This design was run with a modified .lib file in place of the original IHP SG13G2 PDK's. Gate delays, capacitances and power were changed (see the excerpt below), so these are not the results of the original IHP SG13G2. The PDK's .lef, .gds and wire RC files are unchanged.

--- config.mk ---
export PLATFORM = ihp-sg13g2
export DESIGN_NAME = mem_ctrl_flat
export DESIGN_NICKNAME = d
export VERILOG_FILES = /design/src/rtl/mem_ctrl_if.sv /design/src/rtl/mem_ctrl.sv /design/src/flat_wrapper.sv
export SDC_FILE = /design/constraint.sdc
export NUM_CORES = 1
export LEC_CHECK = 0
export ABC_AREA = 1
export ABC_CLOCK_PERIOD_IN_PS = 1800
export BUFFER_PORTS_ARGS = -buffer_cell sg13g2_buf_2
export CAP_MARGIN = 25
export CORE_UTILIZATION = 39
export CTS_CLUSTER_DIAMETER = 80
export DETAILED_ROUTE_END_ITERATION = 8
export GPL_ROUTABILITY_DRIVEN = 1
export LIB_FILES = /design/modified/sg13g2_stdcell_typ_1p20V_25C.lib
export PLACE_DENSITY_LB_ADDON = 0.12
export SYNTH_ARGS = -nofsm -noshare
export SYNTH_HDL_FRONTEND = slang
export SYNTH_SLANG_ARGS = --single-unit
--- constraint.sdc ---
create_clock -name clk -period 1.8 [get_ports clk]
set_input_delay 0.27 -clock clk [delete_from_list [all_inputs] [get_ports clk]]
set_output_delay 0.27 -clock clk [all_outputs]
set_load 0.05 [all_outputs]
--- src/rtl/mem_ctrl_if.sv ---
`default_nettype none
// +--------------------------------------------------------------------+
// | mem_ctrl_if : request/response and byte-RAM bus for mem_ctrl        |
// | Revision    : 1.0                                                  |
// +--------------------------------------------------------------------+
interface mem_ctrl_if;
  logic        rdy;
  logic        if_req;
  logic [31:0] if_addr;
  logic [31:0] if_data;
  logic        if_done;
  logic        mem_req;
  logic        mem_we;
  logic [31:0] mem_addr;
  logic [1:0]  mem_len;
  logic [31:0] mem_wdata;
  logic [31:0] mem_rdata;
  logic        mem_done;
  logic        jump_or_not;
  logic [31:0] ram_a;
  logic [7:0]  ram_dout;
  logic [7:0]  ram_din;
  logic        ram_wr;
  logic        busy;

  modport slave (
    input  rdy, if_req, if_addr, mem_req, mem_we, mem_addr, mem_len,
           mem_wdata, jump_or_not, ram_din,
    output if_data, if_done, mem_rdata, mem_done, ram_a, ram_dout,
           ram_wr, busy
  );

  modport master (
    output rdy, if_req, if_addr, mem_req, mem_we, mem_addr, mem_len,
           mem_wdata, jump_or_not, ram_din,
    input  if_data, if_done, mem_rdata, mem_done, ram_a, ram_dout,
           ram_wr, busy
  );
endinterface
`default_nettype wire

--- src/rtl/mem_ctrl.sv ---
`default_nettype none
// +--------------------------------------------------------------------+
// | mem_ctrl : byte-serial fetch/load/store controller for an 8-bit RAM |
// | Option   : MEMCTRL_FETCH_ABORT_EN lets jump_or_not abort a FETCH    |
// | Revision : 1.0                                                     |
// +--------------------------------------------------------------------+
module mem_ctrl (
  input  logic       clk,
  input  logic       rst,
  mem_ctrl_if.slave  bus
);

  typedef enum logic [2:0] {
    S_IDLE  = 3'd0,
    S_FETCH = 3'd1,
    S_LOAD  = 3'd2,
    S_STORE = 3'd3,
    S_DONE  = 3'd4
  } state_t;

  state_t      state, state_nx;
  logic [31:0] base_q, wdata_q, buf_q, buf_nx;
  logic [31:0] if_data_q, mem_rdata_q, ram_a_q, next_a;
  logic [7:0]  ram_dout_q;
  logic        ram_wr_q, fetch_q;
  logic [2:0]  cnt_q, nbytes_q;
  logic [1:0]  cap_idx;
  logic [4:0]  cap_sh, st_sh;
  logic        abort;
  logic        busy_c, if_done_c, mem_done_c;

`ifdef MEMCTRL_FETCH_ABORT_EN
  assign abort = bus.jump_or_not;
`else
  assign abort = 1'b0 & bus.jump_or_not;
`endif

  // cnt_q holds the index of the upcoming edge counted from acceptance
  assign next_a  = base_q + {29'd0, cnt_q};
  assign cap_idx = cnt_q[1:0] - 2'd2;
  assign cap_sh  = {cap_idx, 3'b000};
  assign st_sh   = {cnt_q[1:0], 3'b000};

  always_comb begin
    buf_nx = buf_q;
    if (cnt_q >= 3'd2) buf_nx[cap_sh +: 8] = bus.ram_din;
  end

  always_comb begin
    state_nx   = state;
    busy_c     = (state != S_IDLE);
    if_done_c  = 1'b0;
    mem_done_c = 1'b0;
    case (state)
      S_IDLE: begin
        if (bus.mem_req)     state_nx = bus.mem_we ? S_STORE : S_LOAD;
        else if (bus.if_req) state_nx = S_FETCH;
      end
      S_FETCH: begin
        if (abort)                             state_nx = S_IDLE;
        else if (cnt_q == nbytes_q + 3'd1)     state_nx = S_DONE;
      end
      S_LOAD:  if (cnt_q == nbytes_q + 3'd1)   state_nx = S_DONE;
      S_STORE: if (cnt_q == nbytes_q)          state_nx = S_DONE;
      S_DONE: begin
        state_nx   = S_IDLE;
        if_done_c  = fetch_q;
        mem_done_c = ~fetch_q;
      end
      default: state_nx = S_IDLE;
    endcase
  end

  always_ff @(posedge clk) begin
    if (rst) begin
      state       <= S_IDLE;
      base_q      <= '0;
      wdata_q     <= '0;
      buf_q       <= '0;
      if_data_q   <= '0;
      mem_rdata_q <= '0;
      ram_a_q     <= '0;
      ram_dout_q  <= '0;
      ram_wr_q    <= 1'b0;
      fetch_q     <= 1'b0;
      cnt_q       <= '0;
      nbytes_q    <= '0;
    end else if (bus.rdy) begin
      state <= state_nx;
      case (state)
        S_IDLE: begin
          if (state_nx != S_IDLE) begin
            cnt_q    <= 3'd1;
            buf_q    <= '0;
            wdata_q  <= bus.mem_wdata;
            fetch_q  <= (state_nx == S_FETCH);
            ram_wr_q <= (state_nx == S_STORE);
            if (state_nx == S_FETCH) begin
              base_q   <= bus.if_addr;
              ram_a_q  <= bus.if_addr;
              nbytes_q <= 3'd4;
            end else begin
              base_q   <= bus.mem_addr;
              ram_a_q  <= bus.mem_addr;
              nbytes_q <= {1'b0, bus.mem_len} + 3'd1;
            end
            if (state_nx == S_STORE) ram_dout_q <= bus.mem_wdata[7:0];
          end
        end
        S_FETCH, S_LOAD: begin
          cnt_q <= cnt_q + 3'd1;
          buf_q <= buf_nx;
          if (cnt_q < nbytes_q) ram_a_q <= next_a;
          if (state_nx == S_DONE) begin
            if (fetch_q) if_data_q   <= buf_nx;
            else         mem_rdata_q <= buf_nx;
          end
        end
        S_STORE: begin
          cnt_q <= cnt_q + 3'd1;
          if (state_nx == S_DONE) begin
            ram_wr_q <= 1'b0;
          end else begin
            ram_a_q    <= next_a;
            ram_dout_q <= wdata_q[st_sh +: 8];
          end
        end
        default: ram_wr_q <= 1'b0;
      endcase
    end
  end

  assign bus.if_data   = if_data_q;
  assign bus.mem_rdata = mem_rdata_q;
  assign bus.ram_a     = ram_a_q;
  assign bus.ram_dout  = ram_dout_q;
  // a stalled store must not repeat its byte while rdy is low
  assign bus.ram_wr    = ram_wr_q & bus.rdy;
  assign bus.busy      = busy_c;
  assign bus.if_done   = if_done_c;
  assign bus.mem_done  = mem_done_c;

endmodule
`default_nettype wire

--- src/flat_wrapper.sv ---
// flat-port wrapper written by rule: the top's interface ports become plain ports
module mem_ctrl_flat 
  (clk, rst, bus_rdy, bus_if_req, bus_if_addr, bus_mem_req, bus_mem_we, bus_mem_addr, bus_mem_len, bus_mem_wdata, bus_jump_or_not, bus_ram_din, bus_if_data, bus_if_done, bus_mem_rdata, bus_mem_done, bus_ram_a, bus_ram_dout, bus_ram_wr, bus_busy);
  mem_ctrl_if bus_i ();
  input  logic clk;
  input  logic rst;
  input wire logic [$bits(bus_i.rdy)-1:0] bus_rdy;
  input wire logic [$bits(bus_i.if_req)-1:0] bus_if_req;
  input wire logic [$bits(bus_i.if_addr)-1:0] bus_if_addr;
  input wire logic [$bits(bus_i.mem_req)-1:0] bus_mem_req;
  input wire logic [$bits(bus_i.mem_we)-1:0] bus_mem_we;
  input wire logic [$bits(bus_i.mem_addr)-1:0] bus_mem_addr;
  input wire logic [$bits(bus_i.mem_len)-1:0] bus_mem_len;
  input wire logic [$bits(bus_i.mem_wdata)-1:0] bus_mem_wdata;
  input wire logic [$bits(bus_i.jump_or_not)-1:0] bus_jump_or_not;
  input wire logic [$bits(bus_i.ram_din)-1:0] bus_ram_din;
  output wire logic [$bits(bus_i.if_data)-1:0] bus_if_data;
  output wire logic [$bits(bus_i.if_done)-1:0] bus_if_done;
  output wire logic [$bits(bus_i.mem_rdata)-1:0] bus_mem_rdata;
  output wire logic [$bits(bus_i.mem_done)-1:0] bus_mem_done;
  output wire logic [$bits(bus_i.ram_a)-1:0] bus_ram_a;
  output wire logic [$bits(bus_i.ram_dout)-1:0] bus_ram_dout;
  output wire logic [$bits(bus_i.ram_wr)-1:0] bus_ram_wr;
  output wire logic [$bits(bus_i.busy)-1:0] bus_busy;
  assign bus_i.rdy = bus_rdy;
  assign bus_i.if_req = bus_if_req;
  assign bus_i.if_addr = bus_if_addr;
  assign bus_i.mem_req = bus_mem_req;
  assign bus_i.mem_we = bus_mem_we;
  assign bus_i.mem_addr = bus_mem_addr;
  assign bus_i.mem_len = bus_mem_len;
  assign bus_i.mem_wdata = bus_mem_wdata;
  assign bus_i.jump_or_not = bus_jump_or_not;
  assign bus_i.ram_din = bus_ram_din;
  assign bus_if_data = bus_i.if_data;
  assign bus_if_done = bus_i.if_done;
  assign bus_mem_rdata = bus_i.mem_rdata;
  assign bus_mem_done = bus_i.mem_done;
  assign bus_ram_a = bus_i.ram_a;
  assign bus_ram_dout = bus_i.ram_dout;
  assign bus_ram_wr = bus_i.ram_wr;
  assign bus_busy = bus_i.busy;
  mem_ctrl u_core (.clk(clk), .rst(rst), .bus(bus_i));
endmodule
--- ihp-sg13g2_excerpts/config.mk ---
# Excerpt of ihp-sg13g2/config.mk
# A value set with ?= is a default, which the design's own settings replace.
export DONT_USE_CELLS += \
sg13g2_lgcp_1 \
sg13g2_sighold \
sg13g2_slgcp_1 \
sg13g2_dfrbp_2
export IO_PLACER_V ?= Metal2
export IO_PLACER_H ?= Metal3
export MIN_ROUTING_LAYER    ?= Metal2
export MAX_ROUTING_LAYER    ?= Metal5
--- ihp-sg13g2_excerpts/tech.lef ---
# Excerpt of ihp-sg13g2/lef/sg13g2_tech.lef
LAYER Metal1
  TYPE ROUTING ;
  DIRECTION HORIZONTAL ;
  PITCH 0.42 ;
  WIDTH 0.16 ;
END Metal1
LAYER Metal2
  TYPE ROUTING ;
  DIRECTION VERTICAL ;
  PITCH 0.48 ;
  WIDTH 0.20 ;
END Metal2
LAYER Metal3
  TYPE ROUTING ;
  DIRECTION HORIZONTAL ;
  PITCH 0.42 ;
  WIDTH 0.20 ;
END Metal3
LAYER Metal4
  TYPE ROUTING ;
  DIRECTION VERTICAL ;
  PITCH 0.48 ;
  WIDTH 0.20 ;
END Metal4
LAYER Metal5
  TYPE ROUTING ;
  DIRECTION HORIZONTAL ;
  PITCH 0.42 ;
  WIDTH 0.20 ;
END Metal5
# Excerpt of ihp-sg13g2/lef/sg13g2_stdcell.lef
SITE CoreSite
  CLASS CORE ;
  SIZE 0.48 BY 3.78 ;
END CoreSite
--- ihp-sg13g2_excerpts/setRC.tcl ---
# Excerpt of ihp-sg13g2/setRC.tcl
# kohm/um and pF/um, for estimates until the routed wires are extracted.
set_layer_rc -layer Metal2 -resistance 2.53519E-03 -capacitance 1.69121E-04
set_layer_rc -layer Metal3 -resistance 1.54329E-03 -capacitance 1.82832E-04
set_layer_rc -layer Metal4 -resistance 6.31424E-04 -capacitance 1.66454E-04
set_layer_rc -layer Metal5 -resistance 6.84051E-04 -capacitance 8.57431E-05
set_wire_rc -signal -resistance 2.07259E-03 -capacitance 1.73072E-04
set_wire_rc -clock -resistance 2.48603E-03 -capacitance 1.44812E-04
--- ihp-sg13g2_excerpts/modified/cells.lib ---
/* modified .lib: these are not the original PDK's values */
/* Excerpt of the modified library that the flow read. It holds, for a selection of cell families,
   the type with the most instances after synthesis. It also covers part of the worst setup path
   after layout. Some of that path's arcs have their delay table, with only the index points near
   the path's slews and loads. Where several tables fit an arc's edges, the slowest sets its delay;
   tables that set no delay on this path are left out. Further tables are examples, with their first
   few index points only. Other cells, attributes and tables are omitted. */
/* /design/modified/sg13g2_stdcell_typ_1p20V_25C.lib (modified) */
library (sg13g2_stdcell_typ_1p20V_25C) {
  delay_model : table_lookup;
  capacitive_load_unit (1,pf);
  leakage_power_unit : "1pW";
  time_unit : "1ns";
  voltage_unit : "1V";
  nom_voltage : 1.2;
  power_lut_template (POWER_7x7ds1) {
    variable_1 : input_transition_time;
    variable_2 : total_output_net_capacitance;
  }
  lu_table_template (TIMING_DELAY_7x7ds1) {
    variable_1 : input_net_transition;
    variable_2 : total_output_net_capacitance;
  }
  power_lut_template (passive_POWER_7x1ds1) {
    variable_1 : input_transition_time;
  }
  cell (sg13g2_a21oi_1) {
    area : 9.072;
    cell_leakage_power : 174.005;
    pin (Y) {
      direction : "output";
      function : "!((A1*A2)+B1)";
      max_capacitance : 0.3;
      timing () {
        related_pin : "B1";
        timing_sense : negative_unate;
        timing_type : combinational;
        when : "(A1 * !A2)";
        cell_fall (TIMING_DELAY_7x7ds1) {
          index_1 ("0.0186, 0.0966");
          index_2 ("0.001, 0.0234");
          values ( \
            "0.0138019, 0.0460989", \
            "0.0273101, 0.0747243" \
          );
        }
      }
      internal_power () {
        related_pin : "B1";
        rise_power (POWER_7x7ds1) {
          index_1 ("0.0186, 0.0966");
          index_2 ("0.001, 0.0234");
          values ( \
            "0.00110239, 0.00132234", \
            "0.00107317, 0.00120001" \
          );
        }
      }
    }
    pin (A1) {
      direction : "input";
      capacitance : 0.00434004;
    }
    pin (A2) {
      direction : "input";
      capacitance : 0.00439127;
    }
    pin (B1) {
      direction : "input";
      capacitance : 0.00414474;
    }
  }
  cell (sg13g2_a21oi_2) {
    area : 14.5152;
    pin (Y) {
      direction : "output";
      function : "!((A1*A2)+B1)";
      max_capacitance : 0.6;
      timing () {
        related_pin : "A2";
        timing_sense : negative_unate;
        timing_type : combinational;
        cell_fall (TIMING_DELAY_7x7ds1) {
          index_1 ("0.0186, 0.0966");
          index_2 ("0.001, 0.0468");
          values ( \
            "0.0252496, 0.0855135", \
            "0.0425943, 0.108693" \
          );
        }
      }
    }
    pin (A1) {
      direction : "input";
      capacitance : 0.00837078;
    }
    pin (A2) {
      direction : "input";
      capacitance : 0.0087556;
    }
    pin (B1) {
      direction : "input";
      capacitance : 0.00812176;
    }
  }
  cell (sg13g2_and2_1) {
    area : 9.072;
    cell_leakage_power : 249.074;
    pin (X) {
      direction : "output";
      function : "(A*B)";
      max_capacitance : 0.3;
    }
    pin (A) {
      direction : "input";
      capacitance : 0.00284767;
    }
    pin (B) {
      direction : "input";
      capacitance : 0.00284045;
    }
  }
  cell (sg13g2_and2_2) {
    area : 10.8864;
    pin (X) {
      direction : "output";
      function : "(A*B)";
      max_capacitance : 0.6;
      timing () {
        related_pin : "B";
        timing_sense : positive_unate;
        timing_type : combinational;
        cell_rise (TIMING_DELAY_7x7ds1) {
          index_1 ("0.0186, 0.0966");
          index_2 ("0.001, 0.0468, 0.078");
          values ( \
            "0.0544205, 0.103457, 0.131195", \
            "0.0755912, 0.125073, 0.152844" \
          );
        }
      }
    }
    pin (A) {
      direction : "input";
      capacitance : 0.00284328;
    }
    pin (B) {
      direction : "input";
      capacitance : 0.00285961;
    }
  }
  cell (sg13g2_buf_1) {
    area : 7.2576;
    cell_leakage_power : 185.333;
    pin (X) {
      direction : "output";
      function : "A";
      max_capacitance : 0.3;
      timing () {
        related_pin : "A";
        timing_sense : positive_unate;
        timing_type : combinational;
        cell_rise (TIMING_DELAY_7x7ds1) {
          index_1 ("0.0186, 0.0966");
          index_2 ("0.001, 0.0234");
          values ( \
            "0.0382697, 0.0887925", \
            "0.0638902, 0.114906" \
          );
        }
      }
    }
    pin (A) {
      direction : "input";
      capacitance : 0.00221812;
    }
  }
  cell (sg13g2_dfrbpq_1) {
    area : 48.9888;
    cell_leakage_power : 648.355;
    pin (Q) {
      direction : "output";
      function : "IQ";
      max_capacitance : 0.3;
    }
    pin (CLK) {
      direction : "input";
      capacitance : 0.00418222;
      internal_power () {
        rise_power (passive_POWER_7x1ds1) {
          index_1 ("0.0186, 0.0966");
          values ( \
            "0.0104945, 0.0101275" \
          );
        }
      }
    }
    pin (D) {
      direction : "input";
      capacitance : 0.00214363;
    }
    pin (RESET_B) {
      direction : "input";
      capacitance : 0.00768086;
    }
    ff (IQ,IQN) {
      clear : "RESET_B'";
      clocked_on : "CLK";
      next_state : "D";
    }
  }
  cell (sg13g2_dfrbpq_2) {
    area : 50.8032;
    pin (Q) {
      direction : "output";
      function : "IQ";
      max_capacitance : 0.6;
      timing () {
        related_pin : "CLK";
        timing_sense : non_unate;
        timing_type : rising_edge;
        cell_rise (TIMING_DELAY_7x7ds1) {
          index_1 ("0.0186, 0.0966, 0.174");
          index_2 ("0.001, 0.0468");
          values ( \
            "0.105512, 0.150724", \
            "0.129168, 0.174375", \
            "0.14535, 0.190547" \
          );
        }
      }
    }
    pin (CLK) {
      direction : "input";
      capacitance : 0.00419638;
    }
    pin (D) {
      direction : "input";
      capacitance : 0.00214915;
    }
    pin (RESET_B) {
      direction : "input";
      capacitance : 0.00774739;
    }
    ff (IQ,IQN) {
      clear : "RESET_B'";
      clocked_on : "CLK";
      next_state : "D";
    }
  }
  cell (sg13g2_inv_1) {
    area : 5.4432;
    cell_leakage_power : 84.4243;
    pin (Y) {
      direction : "output";
      function : "!(A)";
      max_capacitance : 0.3;
      timing () {
        related_pin : "A";
        timing_sense : negative_unate;
        timing_type : combinational;
        cell_rise (TIMING_DELAY_7x7ds1) {
          index_1 ("0.0186, 0.0966");
          index_2 ("0.001, 0.0234");
          values ( \
            "0.0137783, 0.0568809", \
            "0.0266884, 0.0853439" \
          );
        }
      }
    }
    pin (A) {
      direction : "input";
      capacitance : 0.0041578;
    }
  }
  cell (sg13g2_mux2_1) {
    area : 18.144;
    cell_leakage_power : 379.362;
    pin (X) {
      direction : "output";
      function : "(!S*A0)+(S*A1)";
      max_capacitance : 0.3;
      timing () {
        related_pin : "A0";
        timing_sense : positive_unate;
        timing_type : combinational;
        cell_rise (TIMING_DELAY_7x7ds1) {
          index_1 ("0.0186, 0.0966");
          index_2 ("0.001, 0.0234, 0.039");
          values ( \
            "0.0598771, 0.1134, 0.147043", \
            "0.0867929, 0.140568, 0.174284" \
          );
        }
      }
    }
    pin (A0) {
      direction : "input";
      capacitance : 0.00397619;
    }
    pin (A1) {
      direction : "input";
      capacitance : 0.00412499;
    }
    pin (S) {
      direction : "input";
      capacitance : 0.00722194;
    }
  }
  cell (sg13g2_nand2_1) {
    area : 7.2576;
    cell_leakage_power : 82.8705;
    pin (Y) {
      direction : "output";
      function : "!(A*B)";
      max_capacitance : 0.3;
      timing () {
        related_pin : "A";
        timing_sense : negative_unate;
        timing_type : combinational;
        cell_rise (TIMING_DELAY_7x7ds1) {
          index_1 ("0.0186, 0.0966");
          index_2 ("0.001, 0.0234");
          values ( \
            "0.0206734, 0.0790429", \
            "0.0397721, 0.117857" \
          );
        }
      }
    }
    pin (A) {
      direction : "input";
      capacitance : 0.00354969;
    }
    pin (B) {
      direction : "input";
      capacitance : 0.00366309;
    }
  }
  cell (sg13g2_nor2_1) {
    area : 7.2576;
    cell_leakage_power : 85.4112;
    pin (Y) {
      direction : "output";
      function : "!(A+B)";
      max_capacitance : 0.3;
      internal_power () {
        related_pin : "B";
        rise_power (POWER_7x7ds1) {
          index_1 ("0.0186, 0.0966");
          index_2 ("0.001, 0.0234");
          values ( \
            "0.00107351, 0.00127431", \
            "0.00103342, 0.00115258" \
          );
        }
      }
    }
    pin (A) {
      direction : "input";
      capacitance : 0.0035576;
    }
    pin (B) {
      direction : "input";
      capacitance : 0.0034153;
    }
  }
  cell (sg13g2_nor3_1) {
    area : 9.072;
    pin (Y) {
      direction : "output";
      function : "!(A+B+C)";
      max_capacitance : 0.3;
      timing () {
        related_pin : "C";
        timing_sense : negative_unate;
        timing_type : combinational;
        cell_fall (TIMING_DELAY_7x7ds1) {
          index_1 ("0.0186, 0.0966");
          index_2 ("0.001, 0.0234, 0.039");
          values ( \
            "0.0159889, 0.0491157, 0.071363", \
            "0.0317737, 0.0800268, 0.104304" \
          );
        }
      }
    }
    pin (A) {
      direction : "input";
      capacitance : 0.00352285;
    }
    pin (B) {
      direction : "input";
      capacitance : 0.00353604;
    }
    pin (C) {
      direction : "input";
      capacitance : 0.00339155;
    }
  }
  cell (sg13g2_o21ai_1) {
    area : 9.072;
    cell_leakage_power : 255.813;
    pin (Y) {
      direction : "output";
      function : "!((A1+A2)*B1)";
      max_capacitance : 0.3;
      timing () {
        related_pin : "A1";
        timing_sense : negative_unate;
        timing_type : combinational;
        cell_rise (TIMING_DELAY_7x7ds1) {
          index_1 ("0.0186, 0.0966");
          index_2 ("0.001, 0.0234");
          values ( \
            "0.0695152, 0.232572", \
            "0.0991622, 0.266273" \
          );
        }
      }
    }
    pin (A1) {
      direction : "input";
      capacitance : 0.0047876;
    }
    pin (A2) {
      direction : "input";
      capacitance : 0.00474365;
    }
    pin (B1) {
      direction : "input";
      capacitance : 0.00455767;
    }
  }
  cell (sg13g2_tiehi) {
    area : 7.2576;
    cell_leakage_power : 59.2274;
    pin (L_HI) {
      direction : "output";
      function : "1";
    }
  }
  cell (sg13g2_xnor2_1) {
    area : 14.5152;
    cell_leakage_power : 338.895;
    pin (Y) {
      direction : "output";
      function : "!(A^B)";
      max_capacitance : 0.3;
      timing () {
        related_pin : "A";
        timing_sense : non_unate;
        timing_type : combinational;
        cell_rise (TIMING_DELAY_7x7ds1) {
          index_1 ("0.0186, 0.0966");
          index_2 ("0.001, 0.0234");
          values ( \
            "0.0582038, 0.199464", \
            "0.0876734, 0.233884" \
          );
        }
      }
    }
    pin (A) {
      direction : "input";
      capacitance : 0.00668993;
    }
    pin (B) {
      direction : "input";
      capacitance : 0.00605509;
    }
  }
}
The following results are with the modified .lib, not the original.
# After elaboration in Yosys (flattened, before gate mapping)
# Cells that the tools add are included.
dict set report word_totals {
  regBits 211
  in_bits 113
  wordCells 84
}
dict set report classes {
  add_sub_neg 6
  magnitude_cmp 2
  eq_ne 14
  n_shift 3
  n_mux 27
  bitwise 3
  reduce_logical 17
}
# op n
set op_table {}
lappend op_table {{32-bit two-way mux} 6}
lappend op_table {{32-bit case mux with 3 select lines} 1}
lappend op_table {{32-bit case mux with 2 select lines} 1}
lappend op_table {{32-bit by 3-bit adder with 32-bit output} 1}
lappend op_table {{32-bit bitwise mux} 1}
lappend op_table {{8-bit by 7-bit variable shift with 32-bit output (first input constant)} 1}
lappend op_table {{32-bit by 6-bit indexed part select with 8-bit output} 1}
lappend op_table {{8-bit by 7-bit indexed part select with 32-bit output} 1}
lappend op_table {{8-bit two-way mux} 3}
lappend op_table {{3-bit two-way mux} 6}
lappend op_table {{8-bit case mux with 2 select lines} 1}
lappend op_table {{4-bit AND reduction} 3}
lappend op_table {{5-bit AND reduction} 2}
lappend op_table {{3-bit by 2-bit == test with 1-bit output (second input constant)} 3}
lappend op_table {{3-bit case mux with 3 select lines} 1}
lappend op_table {{3-bit AND reduction} 3}
lappend op_table {{3-bit nonzero test} 3}
lappend op_table {{2-bit by 1-bit inequality test with 1-bit output (second input constant)} 4}
lappend op_table {{5-bit negation with 7-bit output} 1}
lappend op_table {{3-bit by 1-bit adder with 3-bit output (second input constant)} 2}
lappend op_table {{3-bit by 1-bit == test with 1-bit output (second input constant)} 2}
lappend op_table {{3-bit == test} 2}
lappend op_table {{3-bit == test (second input constant)} 2}
lappend op_table {{3-bit case mux with 2 select lines} 1}
lappend op_table {{other kinds (13)} 20}

# Logic depth before layout (Yosys ltp)
dict set report logic_depth {
  ltp_word 8
  mapped_depth 22
}

# Worst setup path after synthesis
# No wires, ideal clock.
dict set report synth_timing {
  path_kind {register to register}
  from {reg u_core.cnt_q[0]}
  to {reg u_core.ram_a_q[29] (netlist: u_core.bus.ram_a[29])}
  setup_time_ps 73
  t_arrival_ps 1655
  path_slack_ps 73
  stages_incl_launch_ff 21
  n_path_buf 1
  cell_sequence {dfrbpq_1 buf_8 and2_2 a21oi_2 nor2b_2 nor2b_2 nor4_2 nand3_1 nor4_2 nand2_2 nor4_2 nand2_2 nor4_2 nand2_2 nor4_2 inv_2 nor2_2 nand2_2 a21oi_1 nor2b_1 nor2b_2}
}
dict set report synth_between {
  elab_chain_cells 7
}
# element line
set synth_lines {}
lappend synth_lines {{start, declared} mem_ctrl.sv:26} ;# logic [2:0] cnt_q, nbytes_q;
lappend synth_lines {{start signal, assigned} mem_ctrl.sv:111} ;# cnt_q <= cnt_q + 3'd1;
lappend synth_lines {{start signal, assigned} mem_ctrl.sv:120} ;# cnt_q <= cnt_q + 3'd1;
lappend synth_lines {{parallel branches: the longest is 7 deep, another holds 32-bit by 3-bit adder with 32-bit output} --}
lappend synth_lines {{end signal, assigned} mem_ctrl.sv:100} ;# ram_a_q <= bus.if_addr;
lappend synth_lines {{end signal, assigned} mem_ctrl.sv:104} ;# ram_a_q <= bus.mem_addr;
lappend synth_lines {{end signal, assigned} mem_ctrl.sv:113} ;# if (cnt_q < nbytes_q) ram_a_q <= next_a;
lappend synth_lines {{end, declared} mem_ctrl.sv:23} ;# logic [31:0] if_data_q, mem_rdata_q, ram_a_q, next_a;
# Parallel ways; which one is timed is not known. The select of a mux whose other input is x is not followed.
# A chain may end at the register's enable or synchronous reset.

# Final worst setup path
dict set report layout_timing {
  from {reg u_core.base_q[0]}
  to {reg u_core.ram_a_q[3] (netlist: u_core.bus.ram_a[3])}
}
dict set report layout_between {
  elab_chain_cells 3
}
# element line
set layout_lines {}
lappend layout_lines {{start, declared} mem_ctrl.sv:22} ;# logic [31:0] base_q, wdata_q, buf_q, buf_nx;
lappend layout_lines {{start signal, assigned} mem_ctrl.sv:99} ;# base_q <= bus.if_addr;
lappend layout_lines {{start signal, assigned} mem_ctrl.sv:103} ;# base_q <= bus.mem_addr;
lappend layout_lines {{32-bit by 3-bit adder with 32-bit output *} mem_ctrl.sv:39} ;# assign next_a = base_q + {29'd0, cnt_q};
lappend layout_lines {{32-bit two-way mux, on equally long branches} {mem_ctrl.sv:121, mem_ctrl.sv:113}}
lappend layout_lines {{32-bit case mux with 3 select lines *} mem_ctrl.sv:90} ;# case (state)
lappend layout_lines {{end signal, assigned} mem_ctrl.sv:100}
lappend layout_lines {{end signal, assigned} mem_ctrl.sv:104}
lappend layout_lines {{end signal, assigned} mem_ctrl.sv:124} ;# ram_a_q <= next_a;
# Every way passes the cells marked *; elsewhere a longest branch is shown, timed or not. The select of a mux whose other input is x is not followed.

# Cells and area after synthesis, for the excerpt's cell types
# lib_cell n area_um2
set synth_cell_usage {}
lappend synth_cell_usage {nor2_1 412 2990.1}
lappend synth_cell_usage {dfrbpq_1 211 10336.6}
lappend synth_cell_usage {a21oi_1 165 1496.9}
lappend synth_cell_usage {nor3_1 149 1351.7}
lappend synth_cell_usage {inv_1 107 582.4}
lappend synth_cell_usage {buf_1 88 638.7}
lappend synth_cell_usage {nand2_1 17 123.4}
lappend synth_cell_usage {mux2_1 14 254.0}
lappend synth_cell_usage {o21ai_1 8 72.6}
lappend synth_cell_usage {xnor2_1 6 87.1}
lappend synth_cell_usage {and2_1 4 36.3}
lappend synth_cell_usage {a21oi_2 1 14.5}
lappend synth_cell_usage {and2_2 1 10.9}
lappend synth_cell_usage {tiehi 1 7.3}
lappend synth_cell_usage {{types not in the excerpt (14)} 145 1623.6}
lappend synth_cell_usage {total 1329 19626.1}

# Cell delays on the worst setup path of the routed design
# Loads are pin plus wire capacitance. Wire resistance can move a delay away from a plain table lookup.
dict set report layout_launch {
  path_kind {register to register}
  launch_clk_at_ns 0.2236
}
# lib_cell arc edge_in_out wire_delay_in_ns input_transition_ns fanout load_cap_pF cell_delay_ns
set layout_arcs {}
lappend layout_arcs {dfrbpq_2 {CLK to Q} {rise to rise} 0.0000 0.0217 3 0.0131 0.1184}
lappend layout_arcs {and2_2 {B to X} {rise to rise} 0.0001 0.0253 3 0.0174 0.0737}
lappend layout_arcs {a21oi_2 {A2 to Y} {rise to fall} 0.0002 0.0325 2 0.0112 0.0420}
lappend layout_arcs {nor2b_2 {A to Y} {fall to rise} 0.0001 0.0322 2 0.0127 0.0467}
lappend layout_arcs {buf_1 {A to X} {rise to rise} 0.0002 0.0464 1 0.0038 0.0537}
lappend layout_arcs {buf_1 {A to X} {rise to rise} 0.0000 0.0201 1 0.0059 0.0498}
lappend layout_arcs {buf_1 {A to X} {rise to rise} 0.0001 0.0256 1 0.0038 0.0469}
lappend layout_arcs {buf_1 {A to X} {rise to rise} 0.0000 0.0196 1 0.0033 0.0439}
lappend layout_arcs {buf_1 {A to X} {rise to rise} 0.0000 0.0181 1 0.0065 0.0505}
lappend layout_arcs {buf_1 {A to X} {rise to rise} 0.0001 0.0272 1 0.0100 0.0613}
lappend layout_arcs {buf_1 {A to X} {rise to rise} 0.0002 0.0379 1 0.0034 0.0500}
lappend layout_arcs {buf_1 {A to X} {rise to rise} 0.0000 0.0187 1 0.0039 0.0448}
lappend layout_arcs {{[... 9 more ...]} -- -- -- -- -- -- --}
lappend layout_arcs {buf_1 {A to X} {rise to rise} 0.0001 0.0308 1 0.0031 0.0469}
lappend layout_arcs {buf_1 {A to X} {rise to rise} 0.0000 0.0176 1 0.0080 0.0537}
lappend layout_arcs {buf_1 {A to X} {rise to rise} 0.0001 0.0317 1 0.0051 0.0518}
lappend layout_arcs {buf_1 {A to X} {rise to rise} 0.0000 0.0234 1 0.0040 0.0467}
lappend layout_arcs {buf_1 {A to X} {rise to rise} 0.0000 0.0202 1 0.0058 0.0495}
lappend layout_arcs {buf_1 {A to X} {rise to rise} 0.0000 0.0251 1 0.0076 0.0552}
lappend layout_arcs {nor3_1 {C to Y} {rise to fall} 0.0001 0.0305 1 0.0050 0.0247}
lappend layout_arcs {nor3_1 {B to Y} {fall to rise} 0.0000 0.0227 1 0.0062 0.0798}
lappend layout_arcs {a21oi_1 {B1 to Y} {rise to fall} 0.0001 0.0778 1 0.0045 0.0310}
lappend layout_arcs {nor2_1 {B to Y} {fall to rise} 0.0000 0.0362 1 0.0050 0.0436}
lappend layout_arcs {a21oi_1 {B1 to Y} {rise to fall} 0.0000 0.0434 1 0.0037 0.0225}
lappend layout_arcs {nor2_1 {B to Y} {fall to rise} 0.0000 0.0323 1 0.0032 0.0354}
dict set report layout_path_end {
  t_arrival_ns 1.9264
  required_time_ns 1.9489
  path_slack_ns 0.0224
}

The following results are with the modified .lib, not the original.
==> metrics.yaml <==
initial_core_util_pct: 40.0
wire_per_inst_um: 23.7
top_layer_used: "Metal4"
vias: 10000
place_congestion: 0.569
multi_input_area_um2: 8020
drtIter0Drc: 443
worstMarginPinSlew_ps: 303
whs_ps: 172
cts_hold_buf: 0
dpl_cell_area_um2: 23600
coreArea_um2: 49000
cts_buffers: 32
wl_um: 44800
grt_max_degree: 9
grt_pass1_wl_um: 69100
ys_ff_latch: 211
drcViolationCount: 0
cts_tree: "built"
regArea_um2: 10300
drive_above_1_share_pct: 16.7
irDropWorstVdd_v: 0.00766
grt_pass1_vias: 10400
layout_commonest_cell: "nor2_1"
rsz0062_at_grt: "yes"
start_kind: "flop"
drv_fanout: 0
clock_power_share_pct: 27.2
critPathBufInv: 23
synthCells: 1329
finalCritPeriodShare_pct: 98.8
cp_top_family: "buffers and inverters"
power_mw: 11.9
dieWidth_um: 259
status: "finished clean"
antenna_left: 0
tns_ps: 0
slew_headroom_pct: 87.9
fmax_ghz: 0.563
vias_per_cell: 5.30
path_common_cell: "buf_1"
dr.pass1.iters: 5
fin_area_um2: 25400
io_pins: 221
metal2_length_um: 23600
worst-setup-path-type: "reg -> reg"
n_antenna_cell: 0
hold_class: "in -> reg"
cp_slowest_stage_delay_ps: 120
slowest_stage: "dfrbpq_2"
clkSlewWorstSetupHoldPaths_ps: 20
numPortBuffers: 219
avgSynthCellArea_um2: 14.8
cp_max_fo: 3
endpoint_kind: "flop"
dp_hpwl_um: 35100
cp.arrival_ps: 1930
cts_root_buf: "buf_8"
layout_common_cells: "nor2_1 (408), buf_2 (242), tiehi (211)"
setup_slack_ps: 22.4
metal4WireLength_um: 618
final_max_slew_viol_count: 0
pwr-share-seq_pct: 56.6
die_area_um2: 67300
taps: 0
p_int_mw: 8.55
powerDensity_nw_per_um2: 467
crit_required_ps: 1950
synth.cell_area_um2: 19600
htree_levels: 2
grt_overflow: 0
antenna_found_initial: 0
switchingPower_mw: 3.32
setup_viol: 0
combPwrFrac_pct: 16.2
hold_viol_final: 0
swShare_pct: 27.9
wl_metal3_um: 20500
place_ws_ps: -16.1
ys_warn_count: 1
final.setup_skew_ps: 8.15
syn2layout_area_growth_pct: 29.4
period_needed_ps: 1780
synth-seq-area-share_pct: 52.7
rows: 58
dieHeight_um: 259
track_usage_pct: 8.53
synth_cell_types: 28
drv_cap: 0
p_leak_nw: 1730
fill_cells: 2955
clock_sinks: 211
nNetsFinal: 1999
clock_latency_ps: 230
clockBufferDepth: 3
## synth_stat cells
cell      instances  area, um^2
mux2_1           14         254
and2_1            4        36.3
nor3_1          149        1350
nand3_1           7        63.5
dfrbpq_1        211       10300
inv_1           107         582
nand2_1          17         123
nand2b_1          3        27.2
nor2b_1          43         390
nand3b_1          1        12.7
and2_2            1        10.9
a22oi_1          55         597
o21ai_1           8        72.6
buf_8             3        70.8
tiehi             1        7.26
inv_2             2        14.5
nor2_1          412        2990
a21o_1            4        50.8
nor2_2            1        10.9
buf_1            88         639
nor4_2            5         109
nand2_2           4        43.5
nor4_1            2        21.8
nor2b_2           3        38.1
a21oi_2           1        14.5
xnor2_1           6        87.1
a21oi_1         165        1500
a221oi_1         12         174
## power groups by stage
stage,logic (mW),registers (mW),clock network [mW]
floorplan,1.03,7.01,0
global placement,1.90,6.76,0
detailed placement,1.91,6.76,0
CTS,1.92,6.72,3.29
global route,2.15,6.75,3.48
finish,1.92,6.72,3.23
## worst paths after layout
check	from	end	slack (ps)	cells after the start
worst max-delay path	u_core.base_q[0]$_SDFFE_PP0P_	u_core.bus.ram_a[3]$_SDFFE_PP0P_	20	32
worst min-delay path	bus_mem_wdata[29]	u_core.wdata_q[29]$_SDFFE_PP0P_	170	3
worst max register to register	u_core.base_q[0]$_SDFFE_PP0P_	u_core.bus.ram_a[3]$_SDFFE_PP0P_	20	32
worst min register to register	u_core.bus.ram_a[15]$_SDFFE_PP0P_	u_core.bus.ram_a[15]$_SDFFE_PP0P_	190	2
## kinds of logic (layout without fill, tap and decap cells)
kind of cell	count (synthesis)	count (layout)	share of synthesized area [%]
compound gates	245	245	12.3
buf+inv	200	550	6.66
flops	211	211	52.7
xor+xnor	6	6	0.444
mux	14	14	1.29
simple gates	652	652	26.6
other cells	1	211	0.0370
## what timing repair did
| action | 4_1_cts | 5_1_grt |
|---|---|---|
| gates resized for setup | 0 | 19 |
| setup endpoints to repair | 2 | 37 |
| pin swaps | 1 | 8 |
| setup buffers | 1 | 37 |
## cell type report
cell class | count | share of cell area [%]
inverters | 109 | 2.37
clock inverters | 3 | 0.0643
clock buffers | 34 | 5.56
multi-input cells | 917 | 31.6
repair buffers | 404 | 13.7
tie cells | 211 | 6.03
flip-flops and latches | 211 | 40.7
## routing by layer
layer   vias up  track usage [%]
Metal1     5461                -
Metal2     4424             20.5
Metal3      131             14.2
Metal4        0                0
Metal5        -                0
## through the flow
| stage | std cells | util, % |
|---|---|---|
| after global placement | 1813 | 48.2 |
| after CTS | 1852 | 51.1 |
| after global routing | 1889 | 51.8 |
| final | 1889 | 51.8 |
| after detailed placement | 1814 | 48.2 |
| after floorplan | 1539 | - |
## worst min-delay path, cell delays in order
cell	delay [ps]
buf_2	40
nor2_1	40
nor3_1	20
## flip-flops by register name (all words and copies together), names as in the netlist
| register | count |
|---|---|
| u_core.ram_wr_q | 1 |
| u_core.buf_q | 32 |
| u_core.nbytes_q | 3 |
| u_core.bus.mem_rdata | 32 |
| u_core.bus.ram_a | 32 |
| u_core.bus.if_data | 32 |
| u_core.bus.ram_dout | 8 |
| u_core.base_q | 32 |
| u_core.wdata_q | 32 |
| u_core.state | 3 |
| u_core.fetch_q | 1 |
| u_core.cnt_q | 3 |
(Power assumes the default switching activity.)
